**src/rtl/mdu_pkg.sv**
```systemverilog
// ---------------------------------------------------------------------------
// mdu_pkg: shared definitions for the multiply/divide unit controllers.
//
// Contents:
//   MDU_OP_WIDTH / MDU_RD_WIDTH  default operand and destination-tag widths
//   FUNC_DIV .. FUNC_REMU        2-bit divide function encodings
//   div_state_e                  div_ctrl sequencing states
// ---------------------------------------------------------------------------
package mdu_pkg;

    localparam int MDU_OP_WIDTH = 32;
    localparam int MDU_RD_WIDTH = 5;

    localparam logic [1:0] FUNC_DIV  = 2'b00;
    localparam logic [1:0] FUNC_DIVU = 2'b01;
    localparam logic [1:0] FUNC_REM  = 2'b10;
    localparam logic [1:0] FUNC_REMU = 2'b11;

    typedef enum logic [2:0] {
        DIV_IDLE  = 3'd0,
        DIV_ISSUE = 3'd1,
        DIV_WAIT  = 3'd2,
        DIV_RESP  = 3'd3,
        DIV_DRAIN = 3'd4
    } div_state_e;

endpackage

```
**src/rtl/div_zero_fix.sv**
```systemverilog
// ---------------------------------------------------------------------------
// div_zero_fix: combinational divide-by-zero result generator.
//
// Produces the architectural result of a divide whose divisor is zero:
// DIV/DIVU give all-ones, REM/REMU give the dividend unchanged.
//
// Ports:
//   func_i    in   2         divide function (mdu_pkg FUNC_*)
//   op_a_i    in   OP_WIDTH  dividend
//   result_o  out  OP_WIDTH  divide-by-zero result
// ---------------------------------------------------------------------------
module div_zero_fix
    import mdu_pkg::*;
#(
    parameter int OP_WIDTH = MDU_OP_WIDTH
) (
    input  logic [1:0]          func_i,
    input  logic [OP_WIDTH-1:0] op_a_i,
    output logic [OP_WIDTH-1:0] result_o
);

    always_comb begin
        result_o = op_a_i;
        if ((func_i == FUNC_DIV) || (func_i == FUNC_DIVU)) begin
            result_o = '1;
        end
    end

endmodule

```
**src/rtl/div_ctrl.sv**
```systemverilog
// ---------------------------------------------------------------------------
// div_ctrl: sequencing controller between the EX stage and the 3-cycle divider.
//
// Accepts one divide-class request from EX, stalls the pipeline while it is
// in progress, launches the divider with a one-cycle start pulse, holds the
// operands stable until the divider reports done, and returns a one-cycle
// writeback pulse with the destination tag. Flushes are absorbed in every
// state; a flush after the divider has started drains its result.
//
// Handshake: a request is taken in the cycle where ex_valid_i is high, the
// controller is IDLE and flush_i is low. stall_o acts as the inverse of
// ready towards EX: while it is high EX must hold the instruction; it drops
// in the writeback cycle so EX advances together with the result.
//
// Ports:
//   clk_i, rst_ni                 clock, asynchronous active-low reset
//   ex_valid_i, ex_func_i         request valid and divide function
//   ex_op_a_i, ex_op_b_i, ex_rd_i dividend, divisor, destination tag
//   flush_i                       kill the current instruction
//   stall_o, busy_o               pipeline hold, controller not idle
//   wb_valid_o, wb_result_o, wb_rd_o   writeback pulse, result, tag
//   div_start_o, div_op_a_o, div_op_b_o, div_func_o   divider launch
//   div_result_i, div_done_i      divider response
//
// Build option: define DIV_ZERO_BYPASS_EN to answer divide-by-zero requests
// directly (one-cycle latency) without starting the divider.
// ---------------------------------------------------------------------------
module div_ctrl
    import mdu_pkg::*;
#(
    parameter int OP_WIDTH = MDU_OP_WIDTH,
    parameter int RD_WIDTH = MDU_RD_WIDTH
) (
    input  logic                clk_i,
    input  logic                rst_ni,
    input  logic                ex_valid_i,
    input  logic [1:0]          ex_func_i,
    input  logic [OP_WIDTH-1:0] ex_op_a_i,
    input  logic [OP_WIDTH-1:0] ex_op_b_i,
    input  logic [RD_WIDTH-1:0] ex_rd_i,
    input  logic                flush_i,
    output logic                stall_o,
    output logic                busy_o,
    output logic                wb_valid_o,
    output logic [OP_WIDTH-1:0] wb_result_o,
    output logic [RD_WIDTH-1:0] wb_rd_o,
    output logic                div_start_o,
    output logic [OP_WIDTH-1:0] div_op_a_o,
    output logic [OP_WIDTH-1:0] div_op_b_o,
    output logic [1:0]          div_func_o,
    input  logic [OP_WIDTH-1:0] div_result_i,
    input  logic                div_done_i
);

    div_state_e          state_q;
    logic [OP_WIDTH-1:0] op_a_q;
    logic [OP_WIDTH-1:0] op_b_q;
    logic [1:0]          func_q;
    logic [RD_WIDTH-1:0] rd_q;
    logic [OP_WIDTH-1:0] res_q;
    logic                accept;

    // Flush wins over a new request, so nothing is captured in a flush cycle.
    assign accept = (state_q == DIV_IDLE) && ex_valid_i && !flush_i;

`ifdef DIV_ZERO_BYPASS_EN
    logic [OP_WIDTH-1:0] zero_result;
    logic                zero_divisor;

    assign zero_divisor = (ex_op_b_i == '0);

    div_zero_fix #(
        .OP_WIDTH (OP_WIDTH)
    ) u_div_zero_fix (
        .func_i   (ex_func_i),
        .op_a_i   (ex_op_a_i),
        .result_o (zero_result)
    );
`endif

    // Operand registers are written only on acceptance: the divider samples
    // operand_b and func after the start pulse, so they must stay frozen
    // until the controller is back in IDLE.
    always_ff @(posedge clk_i or negedge rst_ni) begin
        if (!rst_ni) begin
            state_q <= DIV_IDLE;
            op_a_q  <= '0;
            op_b_q  <= '0;
            func_q  <= '0;
            rd_q    <= '0;
            res_q   <= '0;
        end else begin
            case (state_q)
                DIV_IDLE: begin
                    if (accept) begin
                        op_a_q <= ex_op_a_i;
                        op_b_q <= ex_op_b_i;
                        func_q <= ex_func_i;
                        rd_q   <= ex_rd_i;
`ifdef DIV_ZERO_BYPASS_EN
                        if (zero_divisor) begin
                            res_q   <= zero_result;
                            state_q <= DIV_RESP;
                        end else begin
                            state_q <= DIV_ISSUE;
                        end
`else
                        state_q <= DIV_ISSUE;
`endif
                    end
                end
                DIV_ISSUE: begin
                    // A flush here means the divider was never started.
                    state_q <= flush_i ? DIV_IDLE : DIV_WAIT;
                end
                DIV_WAIT: begin
                    if (div_done_i) begin
                        if (flush_i) begin
                            state_q <= DIV_IDLE;
                        end else begin
                            res_q   <= div_result_i;
                            state_q <= DIV_RESP;
                        end
                    end else if (flush_i) begin
                        state_q <= DIV_DRAIN;
                    end
                end
                DIV_RESP: begin
                    state_q <= DIV_IDLE;
                end
                DIV_DRAIN: begin
                    // The divider cannot abort; swallow its result.
                    if (div_done_i) begin
                        state_q <= DIV_IDLE;
                    end
                end
                default: begin
                    state_q <= DIV_IDLE;
                end
            endcase
        end
    end

    assign busy_o      = (state_q != DIV_IDLE);
    assign stall_o     = ex_valid_i && (state_q != DIV_RESP) && !flush_i;
    assign div_start_o = (state_q == DIV_ISSUE) && !flush_i;
    assign wb_valid_o  = (state_q == DIV_RESP) && !flush_i;
    assign wb_result_o = res_q;
    assign wb_rd_o     = rd_q;
    assign div_op_a_o  = op_a_q;
    assign div_op_b_o  = op_b_q;
    assign div_func_o  = func_q;

endmodule

```
**config.mk**
```make
export PLATFORM = asap7
export DESIGN_NAME = div_ctrl
export DESIGN_NICKNAME = d
export VERILOG_FILES = /design/src/rtl/mdu_pkg.sv /design/src/rtl/div_zero_fix.sv /design/src/rtl/div_ctrl.sv
export SDC_FILE = /design/constraint.sdc
export NUM_CORES = 1
export LEC_CHECK = 0
export ABC_CLOCK_PERIOD_IN_PS = 380
export BUFFER_PORTS_ARGS = -buffer_cell BUFx2_ASAP7_75t_R
export CAP_MARGIN = 10
export CORE_UTILIZATION = 50
export CORNER = BC
export DETAILED_ROUTE_END_ITERATION = 10
export GPL_ROUTABILITY_DRIVEN = 1
export PLACE_DENSITY = 0.82
export SLEW_MARGIN = 20
export SYNTH_ARGS = -nofsm -noshare
export SYNTH_HDL_FRONTEND = slang
export SYNTH_HIERARCHICAL = 1
export SYNTH_MINIMUM_KEEP_SIZE = 0
export SYNTH_SLANG_ARGS = --single-unit
```
**constraint.sdc**
```tcl
# times in ps, capacitances in fF
create_clock -name clk_i -period 380 [get_ports clk_i]
set_clock_uncertainty 10 [all_clocks]
set_input_delay 19 -clock clk_i [delete_from_list [all_inputs] [get_ports clk_i]]
set_output_delay 19 -clock clk_i [all_outputs]
set_load 3 [all_outputs]
```
**asap7_excerpts/config.mk**
```make
# From asap7/config.mk (excerpt)
# A value set with ?= is a default, which the design's own settings replace.
export DONT_USE_CELLS          = *x1p*_ASAP7* *xp*_ASAP7*
export DONT_USE_CELLS          += SDF* ICG*
export MIN_ROUTING_LAYER       ?= M2
export MIN_CLK_ROUTING_LAYER   ?= M4
export MAX_ROUTING_LAYER       ?= M7
```
**asap7_excerpts/tech.lef**
```lef
# From asap7/lef/asap7_tech_1x_201209.lef (excerpt)
LAYER M2
  TYPE ROUTING ;
  DIRECTION HORIZONTAL ;
  WIDTH 0.018 ;
  PITCH 0.045 0.036 ;
END M2
LAYER M3
  TYPE ROUTING ;
  DIRECTION VERTICAL ;
  PITCH 0.036 ;
  WIDTH 0.018 ;
END M3
LAYER M4
  TYPE ROUTING ;
  DIRECTION HORIZONTAL ;
  PITCH 0.048 ;
  WIDTH 0.024 ;
END M4
LAYER M5
  TYPE ROUTING ;
  DIRECTION VERTICAL ;
  PITCH 0.048 ;
  WIDTH 0.024 ;
END M5
LAYER M6
  TYPE ROUTING ;
  DIRECTION HORIZONTAL ;
  PITCH 0.064 ;
  WIDTH 0.032 ;
END M6
LAYER M7
  TYPE ROUTING ;
  DIRECTION VERTICAL ;
  PITCH 0.064 ;
  WIDTH 0.032 ;
  TYPE ROUTING ;
  DIRECTION VERTICAL ;
END M7
# From asap7/lef/asap7sc7p5t_28_R_1x_220121a.lef (excerpt)
SITE asap7sc7p5t
  CLASS CORE ;
  SIZE 0.054 BY 0.270 ;
END asap7sc7p5t
```
**asap7_excerpts/setRC.tcl**
```tcl
# From asap7/setRC.tcl (excerpt)
# kohm/um and fF/um, for estimates until the routed wires are extracted.
set_layer_rc -layer M2 -resistance 4.62311E-02 -capacitance 1.84542E-01
set_layer_rc -layer M3 -resistance 3.63251E-02 -capacitance 1.53955E-01
set_layer_rc -layer M4 -resistance 2.03083E-02 -capacitance 1.89434E-01
set_layer_rc -layer M5 -resistance 1.93005E-02 -capacitance 1.71593E-01
set_layer_rc -layer M6 -resistance 1.18619E-02 -capacitance 1.76146E-01
set_layer_rc -layer M7 -resistance 1.25311E-02 -capacitance 1.47030E-01
set_wire_rc -signal -resistance 3.23151E-02 -capacitance 1.73323E-01
set_wire_rc -clock -resistance 5.13971E-02 -capacitance 1.44549E-01
```
**asap7_excerpts/cells.lib**
```liberty
/* Parts of the Liberty data used for synthesis and timing (excerpt, values as in the source). It
   holds, for a selection of cell families, the type with the most total area after synthesis (run
   1). It also covers part of the worst setup path after synthesis (run 1). Some of that path's arcs
   have their delay table, with only the index points near the path's slews and loads. Of an arc's
   conditions, only those that set its delay on the path are kept. All files have the units and
   conditions of the first. Everything else is left out. */
/* asap7/lib/NLDM/asap7sc7p5t_INVBUF_RVT_FF_nldm_220122.lib.gz */
library (asap7sc7p5t_INVBUF_RVT_FF_nldm_211120) {
  delay_model : table_lookup;
  capacitive_load_unit (1,ff);
  leakage_power_unit : "1pW";
  time_unit : "1ps";
  voltage_unit : "1V";
  nom_temperature : 0;
  nom_voltage : 0.77;
  operating_conditions (PVT_0P77V_0C) {
    process : 1;
    temperature : 0;
    voltage : 0.77;
  }
  lu_table_template (delay_template_7x7_x1) {
    variable_1 : input_net_transition;
    variable_2 : total_output_net_capacitance;
  }
  cell (BUFx12f_ASAP7_75t_R) {
    area : 0.26244;
    pin (Y) {
      direction : output;
      function : "A";
      timing () {
        related_pin : "A";
        timing_sense : positive_unate;
        timing_type : combinational;
        cell_fall (delay_template_7x7_x1) {
          index_1 ("5, 10, 20, 40");
          index_2 ("5.76, 11.52");
          values ( \
            "12.252, 13.9989", \
            "13.8548, 15.603", \
            "16.8647, 18.6264", \
            "21.2243, 23.0763" \
          );
        }
      }
    }
    pin (A) {
      direction : input;
      capacitance : 2.60175;
    }
  }
  cell (INVx1_ASAP7_75t_R) {
    area : 0.04374;
    leakage_power () {
      value : 32.6162;
    }
    pin (Y) {
      direction : output;
      function : "!A";
      timing () {
        related_pin : "A";
        timing_sense : negative_unate;
        timing_type : combinational;
        cell_fall (delay_template_7x7_x1) {
          index_1 ("40, 80");
          index_2 ("0.72, 1.44, 2.88, 5.76");
          values ( \
            "9.35102, 13.0167, 18.6943, 27.2499", \
            "11.6061, 16.525, 24.021, 35.6269" \
          );
        }
      }
    }
    pin (A) {
      direction : input;
      capacitance : 0.683716;
    }
  }
}
/* asap7/lib/NLDM/asap7sc7p5t_OA_RVT_FF_nldm_211120.lib.gz */
library (asap7sc7p5t_OA_RVT_FF_nldm_211120) {
  lu_table_template (delay_template_7x7_x1) {
    variable_1 : input_net_transition;
    variable_2 : total_output_net_capacitance;
  }
  cell (OA21x2_ASAP7_75t_R) {
    area : 0.10206;
    leakage_power () {
      value : 118.393;
    }
    pin (Y) {
      direction : output;
      function : "(A1 * B) + (A2 * B)";
      timing () {
        related_pin : "B";
        timing_sense : positive_unate;
        timing_type : combinational;
        when : "(A1 * !A2)";
        cell_rise (delay_template_7x7_x1) {
          index_1 ("10, 20, 40");
          index_2 ("1.44, 2.88, 5.76");
          values ( \
            "17.1387, 19.688, 24.067", \
            "18.9316, 21.4773, 25.8598", \
            "21.713, 24.3251, 28.7729" \
          );
        }
      }
    }
    pin (A1) {
      direction : input;
      capacitance : 0.618357;
    }
    pin (A2) {
      direction : input;
      capacitance : 0.64849;
    }
    pin (B) {
      direction : input;
      capacitance : 0.636321;
    }
  }
}
/* asap7/lib/NLDM/asap7sc7p5t_SIMPLE_RVT_FF_nldm_211120.lib.gz */
library (asap7sc7p5t_SIMPLE_RVT_FF_nldm_250407) {
  lu_table_template (delay_template_7x7) {
    variable_1 : input_net_transition;
    variable_2 : total_output_net_capacitance;
  }
  cell (NAND2x1_ASAP7_75t_R) {
    area : 0.08748;
    cell_leakage_power : 73.0228;
    leakage_power () {
      value : 73.0228;
    }
    pin (Y) {
      direction : output;
      function : "(!A) + (!B)";
      timing () {
        related_pin : "B";
        timing_sense : negative_unate;
        timing_type : combinational;
        cell_rise (delay_template_7x7) {
          index_1 ("5, 10");
          index_2 ("0.72, 1.44");
          values ( \
            "6.22961, 8.31209", \
            "7.80387, 9.91639" \
          );
        }
      }
    }
    pin (A) {
      direction : input;
      capacitance : 1.07898;
    }
    pin (B) {
      direction : input;
      capacitance : 1.08055;
    }
  }
  cell (OR5x1_ASAP7_75t_R) {
    area : 0.11664;
    pin (Y) {
      direction : output;
      function : "(A) + (B) + (C) + (D) + (E)";
      timing () {
        related_pin : "B";
        timing_sense : positive_unate;
        timing_type : combinational;
        cell_fall (delay_template_7x7) {
          index_1 ("20, 40");
          index_2 ("0.72, 1.44");
          values ( \
            "30.6456, 33.8186", \
            "34.6986, 37.9151" \
          );
        }
      }
    }
    pin (A) {
      direction : input;
      capacitance : 0.56734;
    }
    pin (B) {
      direction : input;
      capacitance : 0.522478;
    }
    pin (C) {
      direction : input;
      capacitance : 0.520474;
    }
    pin (D) {
      direction : input;
      capacitance : 0.52088;
    }
    pin (E) {
      direction : input;
      capacitance : 0.561649;
    }
  }
}
/* asap7/lib/NLDM/asap7sc7p5t_SEQ_RVT_FF_nldm_220123.lib */
library (asap7sc7p5t_SEQ_RVT_FF_nldm_220123) {
  lu_table_template (delay_template_7x7) {
    variable_1 : input_net_transition;
    variable_2 : total_output_net_capacitance;
  }
  cell (DFFASRHQNx1_ASAP7_75t_R) {
    area : 0.37908;
    leakage_power () {
      value : 190.671;
    }
    pin (QN) {
      direction : output;
      function : "IQN";
      timing () {
        related_pin : "CLK";
        timing_sense : non_unate;
        timing_type : rising_edge;
        cell_rise (delay_template_7x7) {
          index_1 ("5, 10, 20");
          index_2 ("1.44, 2.88, 5.76, 11.52");
          values ( \
            "40.4758, 46.3054, 55.9834, 72.4464", \
            "42.001, 47.8334, 57.5094, 74.0094", \
            "44.7092, 50.5411, 60.2201, 76.7139" \
          );
        }
      }
    }
    pin (CLK) {
      direction : input;
      capacitance : 0.503152;
    }
    pin (D) {
      direction : input;
      capacitance : 0.623429;
    }
    pin (RESETN) {
      direction : input;
      capacitance : 0.802909;
    }
    pin (SETN) {
      direction : input;
      capacitance : 1.16446;
    }
    ff (IQN,IQNN) {
      clear : "!SETN";
      clocked_on : "CLK";
      next_state : "!D";
      preset : "!RESETN";
    }
  }
}
```
== The excerpt's cells in the synthesized netlist (run 1) ==
Instances and area
  DFFASRHQNx1: count 106, area 40.182 sq um
  OA21x2: count 103, area 10.512 sq um
  NAND2x1: count 103, area 9.010 sq um
  INVx1: count 109, area 4.768 sq um
  BUFx12f: count 1, area 0.262 sq um
  OR5x1: count 2, area 0.233 sq um
  types not in the excerpt (12): count 39, area 3.499 sq um
  all cells: count 463, area 68.468 sq um

== Cell delays on the worst setup path before layout (run 1) ==
No wires, ideal clock.
Launch
  kind: register -> register
  clock arrival at the launching flip-flop: 0.0 ps
Arcs
  DFFASRHQNx1: timing arc CLK -> QN, edges rise -> rise, input transition 0.0 ps, fanout 8, output load 5.14 fF, cell delay 52.4 ps
  INVx1: timing arc A -> Y, edges rise -> fall, input transition 40.3 ps, fanout 4, output load 2.34 fF, cell delay 16.6 ps
  OR5x1: timing arc B -> Y, edges fall -> fall, input transition 20.5 ps, fanout 1, output load 0.69 fF, cell delay 30.6 ps
  BUFx3: timing arc A -> Y, edges fall -> fall, input transition 11.2 ps, fanout 7, output load 5.49 fF, cell delay 18.2 ps
  BUFx6f: timing arc A -> Y, edges fall -> fall, input transition 12.4 ps, fanout 10, output load 9.61 fF, cell delay 17.6 ps
  BUFx12f: timing arc A -> Y, edges fall -> fall, input transition 11.6 ps, fanout 10, output load 10.37 fF, cell delay 15.8 ps
  NAND2x1: timing arc B -> Y, edges fall -> rise, input transition 8.8 ps, fanout 1, output load 0.64 fF, cell delay 7.2 ps
  OA21x2: timing arc B -> Y, edges rise -> rise, input transition 12.5 ps, fanout 1, output load 0.62 fF, cell delay 16.1 ps
At the end point
  data arrival time: 174.5 ps
  data required time: 355.4 ps
  slack: 180.9 ps

==> qor.csv, run 1 <==
stage,metric,value,unit
yosys,"area leader, netlist",DFFASRHQNx1,
worst_setup_path,critical path peak fanout,82,
sta,"Slew Viols, Final",0,
drt,initial drt markers,173,
sta,final period utilization,79.9,%
drt,drt first pass iters,4,
worst_setup_path,worst r2r src,state_q[1]$_DFFE_PN0P_,
worst_setup_path,CP Cell Sequence,"INVx1, OR5x2, BUFx6f, BUFx3, NAND2x1, OA21x2, BUFx2",
yosys,Syn Area/Cell,0.148,um2
drt,M2 wire length,587,um
sta,final setup vio count,0,
yosys,ys async rst share,100,%
pwr,Pwr Density,17500,nW/um2
yosys,Mapped Cells,463,
pwr,VDD IR max,6590,uV
min_path,Hold Path Class,input pin to asynchronous set/reset pin,
sta,PnR worst setup slack,76.3,ps
drt,M4 routed WL,215,um
worst_setup_path,slowest CP cell,DFFASRHQNx1,
worst_setup_path,critical path class,flop to flop,
global_routing,Tot GR Track Use,11.9,%
yosys,Netlist cell types,18,
drt,routed wl M3,1220,um
worst_setup_path,"CP delay by family, top",buffers and inverters,
worst_setup_path,CP Capture Type,flop,
clock_tree,H-tree depth,3,
sta,post-route minimum period,304,ps
floorplan,Die Span X,13.7,um
clock_tree,Clock Latency Late Sink,50,ps
drt,Total Wirelength,2160,um
yosys,Yosys top cell area share,58.7,%
global_routing,first-pass GRT wire length,2880,um
drt,Vias/cell,5.84,
worst_setup_path,worst r2r dst,div_op_a_o[26]$_DFFE_PN0P_,
sta,fmax,3290,MHz
global_routing,gr ovfl total,0,
drt,total number of vias,6917,
clock_tree,CTS tree,built,
yosys,post-synthesis sequential area ratio,58.7,%
worst_setup_path,r2r setup slk,76,ps
yosys,most instantiated cells after synthesis,"109 x INVx1, 106 x DFFASRHQNx1, 103 x NAND2x1, 103 x OA21x2, 18 x BUFx3",
yosys,"flops & latches, synth",106,
sta,slew margin rel.,46.2,%
floorplan,Core Box Area,135,um2
sta,worst-margin pin slew,172,ps
global_routing,vias in the first global route,5901,
sta,setup repair after global routing missed its margin,false,
final_layout,Area Overhead vs Synth,67.8,%
run,maxcap violations,0,
clock_tree,Worst-path clk slew,25,ps
yosys,Post-Syn Area,68.5,um2
worst_setup_path,CP startpoint kind,flop,
worst_setup_path,"slowest stage delay, CP",62,ps
place,Placement Setup Slack,117,ps
floorplan,number of I/O pins,215,
place,post-detail-place hpwl,1160,um
yosys,main area contributors after synthesis,"DFFASRHQNx1 59%, OA21x2 15%, NAND2x1 13%",
place,PortBufs,214,
pwr,Lkg Pwr,0.0593,uW
drt,DRC,0,
floorplan,Die ar.,188,um2
worst_setup_path,CP Buf/Inv Count,4,
global_routing,largest net degree at the start of global routing,83,
yosys,most frequent cell after synthesis,INVx1,
clock_tree,CTS Root Cell,BUFx4,
clock_tree,# clock sinks,106,
status,outcome,finished clean,
floorplan,Starting Density,50.6,%
worst_setup_path,worst reg-to-reg path cell count,7,
drt,DR WL/cell,1.82,um
sta,"Hold Vio Cnt, Final",0,
clock_tree,Setup Buffers After CTS,0,
place,routability congestion estimate,0.573,
worst_setup_path,required time worst endpoint,405,ps
floorplan,FP Rows,43,
floorplan,die height,13.7,um
final_layout,share of cells above drive strength 1,60.3,%
clock_tree,clk buf depth,2,
worst_setup_path,CP arrival,329,ps
yosys,ys flop type,DFFASRHQNx1,
final_layout,Util after Layout,84.8,%
clock_tree,TritonCTS buffer count,9,
yosys,yosys warns,32,
final_layout,antenna cell count,0,
sta,setup TNS,0,ps
drt,Detail Route Antenna Nets,0,
final_layout,Final nets,1201,
[state kept, by name (all words and copies together) (netlist names)]
signal	flops
div_op_b_o	32
state_q	3
wb_rd_o	5
wb_result_o	32
div_op_a_o	32
div_func_o	2
[worst max path at each step]
| stage | from | end | cells after the start |
|---|---|---|---|
| final | state_q[1]$_DFFE_PN0P_ | div_op_a_o[26]$_DFFE_PN0P_ | 7 |
| after floorplan | state_q[1]$_DFFE_PN0P_ | div_op_a_o[0]$_DFFE_PN0P_ | 7 |
| after global placement | state_q[1]$_DFFE_PN0P_ | div_op_b_o[11]$_DFFE_PN0P_ | 6 |
| after global routing | state_q[1]$_DFFE_PN0P_ | div_op_a_o[26]$_DFFE_PN0P_ | 7 |
| after detailed placement | state_q[1]$_DFFE_PN0P_ | div_op_b_o[8]$_DFFE_PN0P_ | 6 |
| after CTS | state_q[1]$_DFFE_PN0P_ | div_op_b_o[11]$_DFFE_PN0P_ | 7 |
[placed cells by master, fill, tap and decap left out, drive strengths merged]
cell       Yosys  layout
OR5            2       2
AND2           1       1
XOR2           1       1
OR3            1       1
INV          110     110
NOR2           1       1
NAND2        103     103
AND3           7       7
AO21           2       2
DFFASRHQN    106     106
TIEHI          1     106
BUF           24     554
AND4           1       1
OA21         103     103
[layout make-up]
cell class	instances	area (um2)
Inverter	110	4.83
Timing Repair Buffer	538	39.6
Sequential cell	106	40.2
Multi-Input combinational cell	222	21.1
Tap cell	86	2.51
Clock buffer	16	2.06
Fill cell	438	20.6
Tie cell	106	4.64
[per-layer routing]
metal  GRT usage, %  share of wire, %  up-vias
M7                0                 0        -
M6                0                 0        0
M5             6.56               6.3        0
M4             3.64                10      158
M3             25.5                56      642
M2             22.5                27     3585
M1                -                 -     2532
[report_power, final]
part	internal, uW	total (uW)	leakage, uW	switching [uW]
clock	134	268	0.00169	134
sequential	631	757	0.0131	126
combinational	539	983	0.0446	444
total	1300	2010	0.0593	704
[per-stage QoR]
step / hold WS, ps / instances / total power, uW / instance area (um2)
finish: 3.72 / 1184 / 2010 / 115
global route: 4.11 / 1184 / 2060 / 115
CTS: -28.9 / 1041 / 1890 / 104
detailed placement: 25.5 / 851 / 1510 / 89.7
global placement: 25.3 / 851 / 1500 / 89.7
floorplan: -7.90 / 568 / 1270 / 73.1
[cell families (layout without fill, tap and decap cells)]
group	after synthesis	after routing	share of synthesized area, %
AO/OA/AOI/OAI	105	105	15.6
XOR/XNOR	1	1	0.234
buffers and inverters	134	664	10.5
flip-flops	106	106	58.7
other	1	106	0.0639
AND/OR/NAND/NOR	116	116	14.9
[what timing repair did]
action / in CTS / in global routing
hold buffers: 174 / 143
endpoints found under the hold margin: 155 / 70
resized for setup: 0 / 0
endpoints found under the setup margin: 0 / 0
(Power assumes the default switching activity.)
==> run 2, diff against run 1 <==
--- a/config.mk
+++ b/config.mk
@@ -5,14 +5,14 @@
 export SDC_FILE = /design/constraint.sdc
 export NUM_CORES = 1
 export LEC_CHECK = 0
-export ABC_CLOCK_PERIOD_IN_PS = 380
+export ABC_CLOCK_PERIOD_IN_PS = 260
 export BUFFER_PORTS_ARGS = -buffer_cell BUFx2_ASAP7_75t_R
 export CAP_MARGIN = 10
-export CORE_UTILIZATION = 50
+export CORE_UTILIZATION = 45
 export CORNER = BC
 export DETAILED_ROUTE_END_ITERATION = 10
 export GPL_ROUTABILITY_DRIVEN = 1
-export PLACE_DENSITY = 0.82
+export PLACE_DENSITY = 0.78
 export SLEW_MARGIN = 20
 export SYNTH_ARGS = -nofsm -noshare
 export SYNTH_HDL_FRONTEND = slang
==> constraint.sdc (replaced) <==
# times in ps, capacitances in fF
create_clock -name clk_i -period 260 [get_ports clk_i]
set_clock_uncertainty 10 [all_clocks]
set_input_delay 13 -clock clk_i [delete_from_list [all_inputs] [get_ports clk_i]]
set_output_delay 13 -clock clk_i [all_outputs]
set_load 3 [all_outputs]
==> run 2 against run 1 <==
Hold slack got worse by 3.1 ps. Sequential power rose by 45%. Sequential cell count is the same. Utilization shrank 6.9 points. Non-clock buffer count rose by 17. Count of clock-buffer cells in the layout decreased by 2. Clock power grew 34%. Global-route usage shrank 1.6 points. Worst setup slack lost 73 ps. Cell count is 1.7% higher. Routed wire length shrank 7.1%. Largest cell class is now non-clock buffers.
==> qor.csv, run 2 (same netlist as run 1, synthesis figures left out) <==
stage,metric,value,unit,change
sta,post-route minimum period,257,ps,was 304 ps
clock_tree,CTS Root Cell,BUFx4,,unchanged
worst_setup_path,CP arrival,284,ps,was 329 ps
clock_tree,# clock sinks,106,,unchanged
global_routing,vias in the first global route,5941,,was 5901
worst_setup_path,worst r2r dst,div_op_b_o[27]$_DFFE_PN0P_,,was div_op_a_o[26]$_DFFE_PN0P_
clock_tree,Worst-path clk slew,23,ps,was 25 ps
final_layout,Area Overhead vs Synth,69.5,%,was 67.8%
clock_tree,PostCTS Resize Cnt,0,,unchanged
drt,Total Wirelength,2000,um,was 2160 um
worst_setup_path,worst r2r src,state_q[1]$_DFFE_PN0P_,,unchanged
floorplan,Die ar.,205,um2,was 188 um2
global_routing,gr ovfl total,0,,unchanged
global_routing,largest net degree at the start of global routing,59,,was 83
status,outcome,finished clean,,unchanged
clock_tree,TritonCTS buffer count,9,,unchanged
drt,DRC,0,,unchanged
sta,"Hold Vio Cnt, Final",0,,unchanged
worst_setup_path,r2r setup slk,3,ps,was 76 ps
worst_setup_path,"slowest stage delay, CP",60,ps,was 62 ps
clock_tree,H-tree depth,3,,unchanged
sta,setup TNS,0,ps,unchanged
floorplan,die height,14.3,um,was 13.7 um
drt,M4 routed WL,174,um,was 215 um
place,post-detail-place hpwl,1160,um,about the same
min_path,hold_sp,ex_op_a_i[7],,
place,routability congestion estimate,0.577,,was 0.573
min_path,WHS Endpoint,div_op_a_o[7]$_DFFE_PN0P_,,
clock_tree,Setup Buffers After CTS,0,,unchanged
worst_setup_path,CP startpoint kind,flop,,unchanged
worst_setup_path,critical path class,flop to flop,,unchanged
final_layout,most frequent cells in the layout,"548 x BUFx2, 109 x INVx1, 106 x DFFASRHQNx1, 106 x TIEHIx1",,"was 533 x BUFx2, 109 x INVx1, 106 x DFFASRHQNx1, 106 x TIEHIx1"
pwr,Pwr Density,24900,nW/um2,was 17500 nW/um2
pwr,Lkg Pwr,0.0602,uW,was 0.0593 uW
place,Placement Setup Slack,39.7,ps,was 117 ps
sta,slew margin rel.,66.1,%,was 46.2%
sta,worst-margin pin slew,108,ps,was 172 ps
pwr,VDD IR max,6690,uV,was 6590 uV
drt,Vias/cell,5.58,,was 5.84
place,PortBufs,214,,unchanged
clock_tree,clk buf depth,2,,unchanged
floorplan,Die Span X,14.3,um,was 13.7 um
sta,"Slew Viols, Final",0,,unchanged
drt,M2 wire length,599,um,was 587 um
worst_setup_path,CP Capture Type,flop,,unchanged
worst_setup_path,critical path peak fanout,58,,was 82
final_layout,"commonest non-fill, non-tap cell in the layout",BUFx2,,unchanged
clock_tree,CTS tree,built,,unchanged
clock_tree,Clock Latency Late Sink,48,ps,was 50 ps
drt,DR WL/cell,1.66,um,was 1.82 um
worst_setup_path,worst reg-to-reg path cell count,6,,was 7
sta,setup repair after global routing missed its margin,false,,unchanged
min_path,Hold Path Class,input pin to flop,,was input pin to asynchronous set/reset pin
final_layout,Final nets,1218,,was 1201
sta,final period utilization,98.7,%,was 79.9%
global_routing,first-pass GRT wire length,2750,um,was 2880 um
floorplan,Starting Density,46.0,%,was 50.6%
sta,final setup vio count,0,,unchanged
final_layout,antenna cell count,0,,unchanged
min_path,WHS Path Cells,5,,
global_routing,Tot GR Track Use,10.3,%,was 11.9%
sta,PnR worst setup slack,3.41,ps,was 76.3 ps
drt,routed wl M3,1080,um,was 1220 um
final_layout,Fill cells,581,,was 438
worst_setup_path,required time worst endpoint,287,ps,was 405 ps
drt,total number of vias,6716,,was 6917
floorplan,Core Box Area,149,um2,was 135 um2
sta,fmax,3900,MHz,was 3290 MHz
drt,drt first pass iters,4,,unchanged
final_layout,share of cells above drive strength 1,60.9,%,was 60.3%
floorplan,FP Rows,45,,was 43
drt,Detail Route Antenna Nets,0,,unchanged
drt,top sig layer,M7,,was M5
floorplan,number of I/O pins,215,,unchanged
drt,initial drt markers,100,,was 173
worst_setup_path,slowest CP cell,DFFASRHQNx1,,unchanged
worst_setup_path,CP Cell Sequence,"INVx1, OR5x2, BUFx6f, NAND2x1, OA21x2, BUFx2",,"was INVx1, OR5x2, BUFx6f, BUFx3, NAND2x1, OA21x2, BUFx2"
run,maxcap violations,0,,unchanged
run 2: cell count changes in the layout (fill, tap and decap cells not counted), sizes merged:
cell and delta:
INV +1, BUF +15
run 2: worst max-delay path by stage:
stage,start,slack (ps),endpoint,depth (start not counted)
2_1_floorplan,state_q[1]$_DFFE_PN0P_,61,div_op_a_o[0]$_DFFE_PN0P_,7
5_1_grt,state_q[1]$_DFFE_PN0P_,12,div_op_a_o[4]$_DFFE_PN0P_,6
4_1_cts,state_q[1]$_DFFE_PN0P_,25,div_op_a_o[12]$_DFFE_PN0P_,6
3_5_place_dp,state_q[1]$_DFFE_PN0P_,40,div_op_a_o[7]$_DFFE_PN0P_,5
6_report,state_q[1]$_DFFE_PN0P_,3,div_op_b_o[27]$_DFFE_PN0P_,6
3_3_place_gp,state_q[1]$_DFFE_PN0P_,43,div_op_a_o[10]$_DFFE_PN0P_,5
run 2: area by class of cell:
type / instances / area, um2 / share of cell area (%)
Multi-Input combinational cell: 222 / 21.1 / 18.2
Sequential cell: 106 / 40.2 / 34.6
Inverter: 110 / 4.83 / 4.16
Tie cell: 106 / 4.64 / 3.99
Clock buffer: 14 / 1.71 / 1.47
Clock inverter: 1 / 0.0729 / 0.0628
Tap cell: 90 / 2.62 / 2.26
Timing Repair Buffer: 555 / 40.9 / 35.3
run 2: worst max-delay path: cells and delay by family, from the launching register on:
family	cells	cell delay [ps]
buf+inv	3	61
flops	1	60
simple gates	2	67
compound gates	1	18
run 2: routing by layer:
metal	global-route usage (%)	up-vias
M1	-	2565
M2	19.5	3469
M3	21.5	504
M4	3.20	174
M5	6.47	2
M6	0	2
M7	0	-
run 2: repair_timing:
item,in CTS,in global routing
endpoints found under the hold margin,143,94
hold buffers,177,155
setup endpoints to repair,0,0
run 2: through the flow:
stage	instance area (um2)	cells	power, uW	hold slack, ps	util (%)
4_1_cts	105	1049	2720	-34.5	70.4
6_report	116	1204	2890	0.599	77.9
2_1_floorplan	73.1	568	1850	-13.9	-
3_5_place_dp	90.1	857	2200	19.5	60.5
3_3_place_gp	90.1	857	2190	19.3	60.5
5_1_grt	116	1204	2970	-0.518	77.9
run 2: where the power goes:
group          total [uW]  leakage, uW  switching (uW)  internal [uW]
Sequential           1100       0.0131             180            922
Combinational        1430       0.0457             636            793
Clock                 359      0.00143             195            164
Total                2890       0.0602            1010           1880
==> run 3, diff against run 2 <==
--- a/config.mk
+++ b/config.mk
@@ -12,7 +12,7 @@
 export CORNER = BC
 export DETAILED_ROUTE_END_ITERATION = 10
 export GPL_ROUTABILITY_DRIVEN = 1
-export PLACE_DENSITY = 0.78
+export PLACE_DENSITY = 0.79
 export SLEW_MARGIN = 20
 export SYNTH_ARGS = -nofsm -noshare
 export SYNTH_HDL_FRONTEND = slang
==> run 3 against run 2 <==
Global-route usage is 0.081 points higher. Via count is 3.4% higher. Worst setup slack better by 3.0 ps. Register-to-register slack better by 3 ps. Critical endpoint is now div_op_a_o[15]$_DFFE_PN0P_.
==> qor.csv, run 3 (same netlist as run 1, synthesis figures left out) <==
stage,metric,value,unit,change
sta,fmax,3940,MHz,was 3900 MHz
worst_setup_path,CP arrival,282,ps,was 284 ps
clock_tree,H-tree depth,3,,unchanged
sta,setup TNS,0,ps,unchanged
final_layout,Area Overhead vs Synth,72.9,%,was 69.5%
drt,M4 routed WL,199,um,was 174 um
worst_setup_path,worst r2r src,state_q[1]$_DFFE_PN0P_,,unchanged
sta,setup repair after global routing missed its margin,false,,unchanged
floorplan,Die Span X,14.3,um,unchanged
status,outcome,finished clean,,unchanged
floorplan,FP Rows,45,,unchanged
worst_setup_path,CP Capture Type,flop,,unchanged
sta,slew margin rel.,67.5,%,was 66.1%
global_routing,gr ovfl total,0,,unchanged
worst_setup_path,CP startpoint,state_q[1]$_DFFE_PN0P_,,unchanged
sta,"Hold Vio Cnt, Final",0,,unchanged
worst_setup_path,worst r2r dst,div_op_a_o[15]$_DFFE_PN0P_,,was div_op_b_o[27]$_DFFE_PN0P_
drt,routed wl M3,1200,um,was 1080 um
final_layout,"commonest non-fill, non-tap cell in the layout",BUFx2,,unchanged
final_layout,antenna cell count,0,,unchanged
drt,Total Wirelength,2160,um,was 2000 um
final_layout,share of cells above drive strength 1,62.2,%,was 60.9%
final_layout,Fill cells,528,,was 581
sta,final period utilization,97.5,%,was 98.7%
pwr,Pwr Density,24100,nW/um2,was 24900 nW/um2
min_path,Hold Path Class,input pin to flop,,unchanged
worst_setup_path,CP startpoint kind,flop,,unchanged
clock_tree,Clock Latency Late Sink,48,ps,about the same
place,PortBufs,214,,unchanged
sta,worst-margin pin slew,104,ps,was 108 ps
floorplan,Die ar.,205,um2,unchanged
pwr,VDD IR max,6780,uV,was 6690 uV
sta,final setup vio count,0,,unchanged
floorplan,number of I/O pins,215,,unchanged
drt,DRC,0,,unchanged
min_path,hold_sp,div_result_i[25],,was ex_op_a_i[7]
floorplan,Core Box Area,149,um2,unchanged
worst_setup_path,r2r setup slk,6,ps,was 3 ps
drt,DR WL/cell,1.74,um,was 1.66 um
run,maxcap violations,0,,unchanged
place,DP Area,90.0,um2,was 90.1 um2
worst_setup_path,critical path peak fanout,48,,was 58
worst_setup_path,required time worst endpoint,288,ps,was 287 ps
clock_tree,CTS Root Cell,BUFx4,,unchanged
global_routing,first-pass GRT wire length,2780,um,was 2750 um
place,Placement Setup Slack,42.6,ps,was 39.7 ps
drt,Detail Route Antenna Nets,0,,unchanged
drt,drt first pass iters,3,,was 4
final_layout,most frequent cells in the layout,"590 x BUFx2, 109 x INVx1, 106 x DFFASRHQNx1, 106 x TIEHIx1",,"was 548 x BUFx2, 109 x INVx1, 106 x DFFASRHQNx1, 106 x TIEHIx1"
place,post-detail-place hpwl,1150,um,was 1160 um
pwr,overall power,2850,uW,was 2890 uW
floorplan,Starting Density,46.0,%,unchanged
worst_setup_path,worst reg-to-reg path cell count,6,,unchanged
floorplan,die height,14.3,um,unchanged
min_path,WHS Path Cells,5,,unchanged
sta,PnR worst setup slack,6.38,ps,was 3.41 ps
drt,total number of vias,6942,,was 6716
pwr,Lkg Pwr,0.0612,uW,was 0.0602 uW
final_layout,Final nets,1256,,was 1218
clock_tree,CTS tree,built,,unchanged
drt,initial drt markers,127,,was 100
sta,"Slew Viols, Final",0,,unchanged
final_layout,area of the multi-input gates,21.1,um2,unchanged
clock_tree,clk buf depth,2,,unchanged
clock_tree,Worst-path clk slew,20,ps,was 23 ps
global_routing,Tot GR Track Use,10.4,%,was 10.3%
global_routing,largest net degree at the start of global routing,49,,was 59
place,routability congestion estimate,0.581,,was 0.577
worst_setup_path,critical path class,flop to flop,,unchanged
final_layout,register area,40.2,um2,unchanged
min_path,WHS Endpoint,wb_result_o[25]$_DFFE_PN0P_,,was div_op_a_o[7]$_DFFE_PN0P_
sta,post-route minimum period,254,ps,was 257 ps
drt,Vias/cell,5.59,,was 5.58
drt,M2 wire length,622,um,was 599 um
final_layout,finished layout cell area,118,um2,was 116 um2
clock_tree,# clock sinks,106,,unchanged
clock_tree,TritonCTS buffer count,9,,unchanged
global_routing,vias in the first global route,5863,,was 5941
[run 3: changes by cell type in the layout (fill, tap and decap cells not counted)]
cell / before / now
BUFx3: 3 / 4
BUFx12: 2 / 0
BUFx8: 1 / 0
BUFx2: 548 / 590
BUFx6f: 6 / 5
INVx3: 1 / 0
[run 3: routing by layer]
layer | GRT usage [%] | vias to the layer above | share of wire [%]
M7 | 0 | - | 0
M6 | 0 | 0 | 0
M5 | 5.81 | 0 | 6.5
M4 | 3.48 | 149 | 9.2
M3 | 21.8 | 532 | 55
M2 | 19.9 | 3620 | 29
M1 | - | 2641 | -
[run 3: power breakdown]
group	leakage [uW]	switching (uW)	total, uW	internal, uW
Combinational	0.0472	646	1450	802
Sequential	0.0131	184	1110	922
Clock	0.000946	187	300	113
Total	0.0612	1020	2850	1840
[run 3: timing repair]
action | 4_1_cts | 5_1_grt
setup buffers | 0 | 0
hold buffers | 177 | 193
resized for setup | 0 | 0
endpoints found under the hold margin | 138 | 110
[run 3: worst max path at each step]
stage	endpoint	depth (start not counted)	slack, ps
global placement	div_op_a_o[12]$_DFFE_PN0P_	5	46
finish	div_op_a_o[15]$_DFFE_PN0P_	6	6
global route	div_op_a_o[5]$_DFFE_PN0P_	6	8
CTS	div_op_b_o[14]$_DFFE_PN0P_	6	27
detailed placement	div_op_b_o[12]$_DFFE_PN0P_	5	43
floorplan	div_op_a_o[0]$_DFFE_PN0P_	7	61
[run 3: worst max-delay path, stage by stage, from the launching register on]
cell         delay [ps]
DFFASRHQNx1          61
INVx1                19
OR5x2                46
BUFx6f               23
NAND2x1              22
OA21x2               19
BUFx2                14
[run 3: area by class of cell]
type,count,area share [%]
inverters,110,4.08
well taps,90,2.22
multi-input cells,222,17.8
flip-flops and latches,106,33.9
clock buffers,15,1.15
tie cells,106,3.92
repair buffers,593,36.9
[run 3: through the flow]
stage          instances  util, %  hold slack [ps]
2_1_floorplan        568        -            -13.9
3_3_place_gp         857     60.5             19.3
3_5_place_dp         857     60.5             19.4
4_1_cts             1049     70.0            -34.8
5_1_grt             1242     79.5           -0.495
6_report            1242     79.5             2.65
